File: src/rtl/pdp1_pkg.sv
// Shared definitions for the PDP-1 operate-group (OPR) unit:
// mask bit indices, sequencer state encoding and the latched command bundle.
package pdp1_pkg;

    // OPR mask bit indices, MSB-first numbering [0:11]
    localparam int CLI     = 0;
    localparam int LAT     = 1;
    localparam int CMA     = 2;
    localparam int HLT     = 3;
    localparam int CLA     = 4;
    localparam int LAP     = 5;
    localparam int SWP_IA  = 6;
    localparam int SWP_AI  = 7;
    localparam int FSET    = 8;
    localparam int FNUM_HI = 9;
    localparam int FNUM_LO = 11;

    // Flag code that addresses every program flag at once
    localparam logic [2:0] FLAG_ALL = 3'd7;

    typedef enum logic [1:0] {
        ST_IDLE,
        ST_P1,
        ST_P2,
        ST_P3
    } opr_state_t;

    typedef struct packed {
        logic        op_i;
        logic [0:11] mask;
    } opr_cmd_t;

    // Flag number field, mask[9] is the code MSB
    function automatic logic [2:0] flag_code(input logic [0:11] m);
        return m[FNUM_HI:FNUM_LO];
    endfunction

endpackage

File: src/rtl/pdp1_flag_reg.sv
// Program-flag register: decodes the 3-bit flag code, applies set/clear
// on op_en, and ORs in external device strobes (which beat a clear).
// Ports: clk, rst_n, op_en, op_set, code, ext_set[NFLAGS], flags[NFLAGS].
module pdp1_flag_reg
    import pdp1_pkg::*;
#(
    parameter int NFLAGS = 6
) (
    input  logic              clk,
    input  logic              rst_n,
    input  logic              op_en,
    input  logic              op_set,
    input  logic [2:0]        code,
    input  logic [NFLAGS-1:0] ext_set,
    output logic [NFLAGS-1:0] flags
);

    logic [NFLAGS-1:0] sel;
    logic [NFLAGS-1:0] flags_d;

    // Code n selects flag n; codes past NFLAGS select nothing
    always_comb begin
        sel = '0;
        if (code == FLAG_ALL) begin
            sel = '1;
        end else begin
            for (int i = 0; i < NFLAGS; i++) begin
                if (code == 3'(i + 1)) sel[i] = 1'b1;
            end
        end
    end

    // External set is applied last so it overrides a same-cycle clear
    always_comb begin
        flags_d = flags;
        if (op_en) begin
            if (op_set) flags_d = flags | sel;
            else        flags_d = flags & ~sel;
        end
        flags_d = flags_d | ext_set;
    end

    always_ff @(posedge clk or negedge rst_n) begin
        if (!rst_n) flags <= '0;
        else        flags <= flags_d;
    end

endmodule

File: src/rtl/pdp1_opr_unit.sv
// PDP-1 operate-group unit: runs one OPR in three timed phases
// (P1 clear, P2 merge, P3 complement/swap/flag) and writes back AC/IO.
// Ports: clk, rst_n, start/busy/done handshake, op_i, op_mask[0:11],
// ac_i, io_i, tw_i, flag_set; results ac_o, io_o, ac_we, io_we, halt, flags_o.
module pdp1_opr_unit
    import pdp1_pkg::*;
#(
    parameter string PDP_MODEL = "PDP-1",
    parameter int    WORD      = 18,
    parameter int    NFLAGS    = 6
) (
    input  logic              clk,
    input  logic              rst_n,
    input  logic              start,
    input  logic              op_i,
    input  logic [0:11]       op_mask,
    input  logic [WORD-1:0]   ac_i,
    input  logic [WORD-1:0]   io_i,
    input  logic [WORD-1:0]   tw_i,
    input  logic [NFLAGS-1:0] flag_set,
    output logic              busy,
    output logic              done,
    output logic [WORD-1:0]   ac_o,
    output logic [WORD-1:0]   io_o,
    output logic              ac_we,
    output logic              io_we,
    output logic              halt,
    output logic [NFLAGS-1:0] flags_o
);

    localparam bit IS_1D = (PDP_MODEL == "PDP-1D");

    opr_state_t      state_q;
    opr_state_t      state_d;
    opr_cmd_t        cmd_q;
    logic [WORD-1:0] ac_r;
    logic [WORD-1:0] io_r;
    logic [WORD-1:0] ac_fin;
    logic [WORD-1:0] io_fin;
    logic [WORD-1:0] flags_w;
    logic            ac_we_d;
    logic            io_we_d;
    logic [2:0]      fcode;
    logic            flag_en;

    // ---------------- sequencer ----------------
    always_ff @(posedge clk or negedge rst_n) begin
        if (!rst_n) state_q <= ST_IDLE;
        else        state_q <= state_d;
    end

    always_comb begin
        state_d = state_q;
        unique case (state_q)
            ST_IDLE: if (start) state_d = ST_P1;
            ST_P1:   state_d = ST_P2;
            ST_P2:   state_d = ST_P3;
            ST_P3:   state_d = ST_IDLE;
            default: state_d = ST_IDLE;
        endcase
    end

    assign busy = (state_q != ST_IDLE);

    // ---------------- P3 result logic ----------------
    assign flags_w = {{(WORD-NFLAGS){1'b0}}, flags_o};

    // Swaps read the P2 values, so setting both exchanges AC and IO;
    // the complements then act on the post-swap values.
    always_comb begin
        ac_fin = ac_r;
        io_fin = io_r;
        if (IS_1D) begin
            if (cmd_q.mask[SWP_IA]) ac_fin = io_r;
            if (cmd_q.mask[SWP_AI]) io_fin = ac_r;
            if (cmd_q.op_i)         io_fin = ~io_fin;
        end
        if (cmd_q.mask[CMA]) ac_fin = ~ac_fin;
    end

    always_comb begin
        ac_we_d = cmd_q.mask[LAT] | cmd_q.mask[CMA]
                | cmd_q.mask[CLA] | cmd_q.mask[LAP];
        io_we_d = cmd_q.mask[CLI];
        if (IS_1D) begin
            ac_we_d = ac_we_d | cmd_q.mask[SWP_IA];
            io_we_d = io_we_d | cmd_q.mask[SWP_AI] | cmd_q.op_i;
        end
    end

    // ---------------- datapath ----------------
    always_ff @(posedge clk or negedge rst_n) begin
        if (!rst_n) begin
            cmd_q <= '0;
            ac_r  <= '0;
            io_r  <= '0;
            ac_o  <= '0;
            io_o  <= '0;
            done  <= 1'b0;
            ac_we <= 1'b0;
            io_we <= 1'b0;
            halt  <= 1'b0;
        end else begin
            done  <= 1'b0;
            ac_we <= 1'b0;
            io_we <= 1'b0;
            halt  <= 1'b0;
            unique case (state_q)
                ST_IDLE: begin
                    if (start) begin
                        cmd_q.op_i <= op_i;
                        cmd_q.mask <= op_mask;
                        ac_r       <= ac_i;
                        io_r       <= io_i;
                    end
                end
                ST_P1: begin
                    if (cmd_q.mask[CLA]) ac_r <= '0;
                    if (cmd_q.mask[CLI]) io_r <= '0;
                end
                ST_P2: begin
                    ac_r <= ac_r
                          | (cmd_q.mask[LAT] ? tw_i    : '0)
                          | (cmd_q.mask[LAP] ? flags_w : '0);
                end
                ST_P3: begin
                    ac_o  <= ac_fin;
                    io_o  <= io_fin;
                    done  <= 1'b1;
                    ac_we <= ac_we_d;
                    io_we <= io_we_d;
                    halt  <= cmd_q.mask[HLT];
                end
                default: ;
            endcase
        end
    end

    // ---------------- program flags ----------------
    assign fcode   = flag_code(cmd_q.mask);
    assign flag_en = (state_q == ST_P3) && (fcode != 3'd0);

    pdp1_flag_reg #(
        .NFLAGS(NFLAGS)
    ) u_flags (
        .clk    (clk),
        .rst_n  (rst_n),
        .op_en  (flag_en),
        .op_set (cmd_q.mask[FSET]),
        .code   (fcode),
        .ext_set(flag_set),
        .flags  (flags_o)
    );

endmodule

File: config.mk
export PLATFORM = asap7
export DESIGN_NAME = pdp1_opr_unit
export DESIGN_NICKNAME = d
export VERILOG_FILES = /design/src/rtl/pdp1_pkg.sv /design/src/rtl/pdp1_flag_reg.sv /design/src/rtl/pdp1_opr_unit.sv
export SDC_FILE = /design/constraint.sdc
export NUM_CORES = 1
export LEC_CHECK = 0
export ABC_AREA = 1
export BUFFER_PORTS_ARGS = -buffer_cell BUFx2_ASAP7_75t_R
export CORE_MARGIN = 1.2
export CORE_UTILIZATION = 40
export CORNER = TC
export DETAILED_ROUTE_END_ITERATION = 8
export GPL_TIMING_DRIVEN = 0
export MAX_ROUTING_LAYER = M5
export PLACE_DENSITY_LB_ADDON = 0.12
export SLEW_MARGIN = 20
export SYNTH_ARGS = -nofsm -noshare
export SYNTH_HDL_FRONTEND = slang
export SYNTH_HIERARCHICAL = 1
export SYNTH_MINIMUM_KEEP_SIZE = 0
export SYNTH_SLANG_ARGS = --single-unit
export TNS_END_PERCENT = 10
File: constraint.sdc
# times in ps, capacitances in fF
create_clock -name clk -period 410 [get_ports clk]
set_clock_uncertainty 20 [all_clocks]
set_input_delay 82 -clock clk [delete_from_list [all_inputs] [get_ports clk]]
set_output_delay 82 -clock clk [all_outputs]
set_load 1 [all_outputs]
==> metrics <==
Final Max Slew Viols 0; Final period util 0.936; 1st-iter DRT viols 104; ys flop type DFFASRHQNx1; status complete, no violations; crit start category register; gr ovfl total 0; CP bufs+invs 3; IO Pins between 100 and 150; fin worst setup slack 26.3 ps; Syn Area/Cell roughly 0.14 um^2; # nets final approximately 800; TritonCTS Buffers 9; Unique masters post-synth 25; Setup TNS Final 0 ps; Final Power between 0.0015 and 0.002 W; Crit path largest cell delay between 80 and 90 ps; clock root buffer BUFx4; worst slew pin tran 80.7 ps; final setup fails 0; worst slack, placed roughly 24 ps; largest net degree at the start of global routing 37; Die X 16.0 um; Util after Layout 0.518; CP max stage cell DFFASRHQNx1; sequential area share after synthesis 0.478; GR Util All Layers 0.0955; vias in the first global route ~5000; Mapped Area about 75 um^2; Hold Crit Class in2reg; WS Path Type reg2reg; VDD IR max 3.73 mV; Die Y-Extent 16.0 um; CP Data Required Time between 400 and 500 ps; GPL Wtd Cong 0.592; Sink Count 94; min Tclk post-route ~380 ps; WL per Instance around 1.8 um; first-pass GRT wire length 2.43 mm; WL M2 roughly 660 um; crit-path max FO 10; Synth Instances 523; Max-cap violations 0; Critical Path Most Common Cell NAND2x2; CP Cell Sequence INVx1 -> NAND2x2 -> BUFx3 -> AO21x1 -> INVx1 -> NAND2x2 -> NOR3x1 -> OR2x2 -> NAND2x2; yosys warns 33; Fin. Hold Viols 0; vias per inst between 5 and 6; Core ar. around 180 um^2; async set-or-reset flop fraction in the synthesized netlist 1.00; CTS-repair resized insts 0; #FFs+latches synth 94; dpl hpwl between 1 and 1.5 mm; IO buf count between 100 and 150; commonest non-fill, non-tap cell in the layout BUFx2; antenna viol nets, final 0; P&R area growth vs syn 24.7%; Rel. slew slack 0.748; DRC violations left 0; gate family responsible for the most delay along the worst path simple AND/OR/NAND/NOR gates; drt pass-1 iters 4; M4 routed WL roughly 85 um; FMAX 2.61 GHz; # Post-CTS Setup Buffers 0; Initial Util 0.415; ratio of cells with drive above 1 in the final layout 0.296; LEAKAGE about 60 nW; routed wl M3 a little under 700 um; Max Root-Sink Buffers 2; unrepaired setup endpoints after global routing no; CTS hold repair buffers 1; CP Capture Type register; CTS tree done; Power Dens Cells 16200 mW/mm^2; most frequent cells in the layout BUFx2, DFFASRHQNx1, TIEHIx1; number of cell rows 49; aggregate routed wire length 1.52 mm; Inst Count DP 834; final non-filler cell total between 800 and 900; clock transition at the registers of the reported paths between 20 and 30 ps; data arrival time of the worst path roughly 420 ps; Via Count 5031; die area 258 um^2; Clock Latency Late Sink between 60 and 70 ps; CTS H-Tree Depth 3; diodes inserted 0
[tightest hold or removal path, cell delays in order]
cell     delay [ps]
BUFx2            15
AOI21x1           9
NAND2x2           7
[power breakdown]
group,internal [W],switching [W],total [W]
combinational,0.000375,0.000461,0.000836
sequential,0.000417,0.0000770,0.000494
clock,0.0000748,0.0000977,0.000172
[synthesized netlist by cell type, types with 2 or more instances]
master	count	share of area
BUFx3	10	0.012
NAND2x2	9	0.018
OR3x1	3	0.0035
INVx2	5	0.0039
NAND2x1	50	0.059
TIEHIx1	2	0.0012
AO21x1	60	0.070
AND3x1	4	0.0047
NOR3x1	3	0.0065
BUFx2	8	0.0078
BUFx12f	2	0.0070
OA21x2	3	0.0041
INVx3	3	0.0029
INVx1	84	0.049
AOI21x1	43	0.067
OAI21x1	45	0.070
BUFx6f	4	0.0078
NOR2x1	49	0.058
AND2x2	20	0.023
DFFASRHQNx1	94	0.48
XOR2x2	18	0.039
[sequential cells by signal (all words and copies together), names as in the netlist]
name / flops
ac_we: 1
halt: 1
cmd_q: 10
ac_r: 18
ac_o: 18
state_q: 2
io_fin: 18
done: 1
io_o: 18
io_we: 1
u_flags/flags: 6
[cell type report]
type                            count  area [um^2]
Tap cell                           98         2.86
Clock buffer                       12         1.50
Clock inverter                      4        0.642
Tie cell                           94         4.11
Sequential cell                    94         35.6
Inverter                           92         4.18
Timing Repair Buffer              122         9.40
Fill cell                         989         86.4
Multi-Input combinational cell    310         31.9
Buffer                             25         2.68
[metal layers]
layer / global-route usage / part of all wire
M2: 0.177 / 0.43
M5: 0.0338 / 0.065
M7: - / 0
M6: - / 0
M4: 0.0212 / 0.056
M3: 0.130 / 0.44
[logic make-up (layout without fill, tap and decap cells)]
group	after synthesis	in the layout	share of synthesized area
simple gates	141	141	0.177
other cells	2	94	0.00117
xor+xnor	18	18	0.0387
compound gates	151	151	0.212
flops	94	94	0.478
buf+inv	117	255	0.0922
[metrics by stage]
step	hold WS, ps	cell area [um^2]
2_1_floorplan	36.8	78.5
3_3_place_gp	38.2	90.1
3_5_place_dp	38.6	90.7
4_1_cts	6.86	92.9
5_1_grt	4.25	92.9
6_report	8.75	92.9
[path summary, 6_finish.rpt]
check | start | to | slack [ps] | depth (start not counted)
max reg2reg | state_q[1]$_DFFE_PN0P_ | u_flags/flags[3]$_DFF_PN0_ | 26 | 9
min in group asynchronous | rst_n | io_o[15]$_DFFE_PN0P_ | 10 | 2
min reg2reg | io_fin[15]$_DFFE_PN0P_ | io_fin[15]$_DFFE_PN0P_ | 37 | 1
max in group asynchronous | rst_n | ac_o[10]$_DFFE_PN0P_ | 245 | 4
max | state_q[1]$_DFFE_PN0P_ | u_flags/flags[3]$_DFF_PN0_ | 26 | 9
min | flag_set[0] | u_flags/flags[0]$_DFF_PN0_ | 9 | 3
Note: power is estimated with default switching activity, not from simulation.
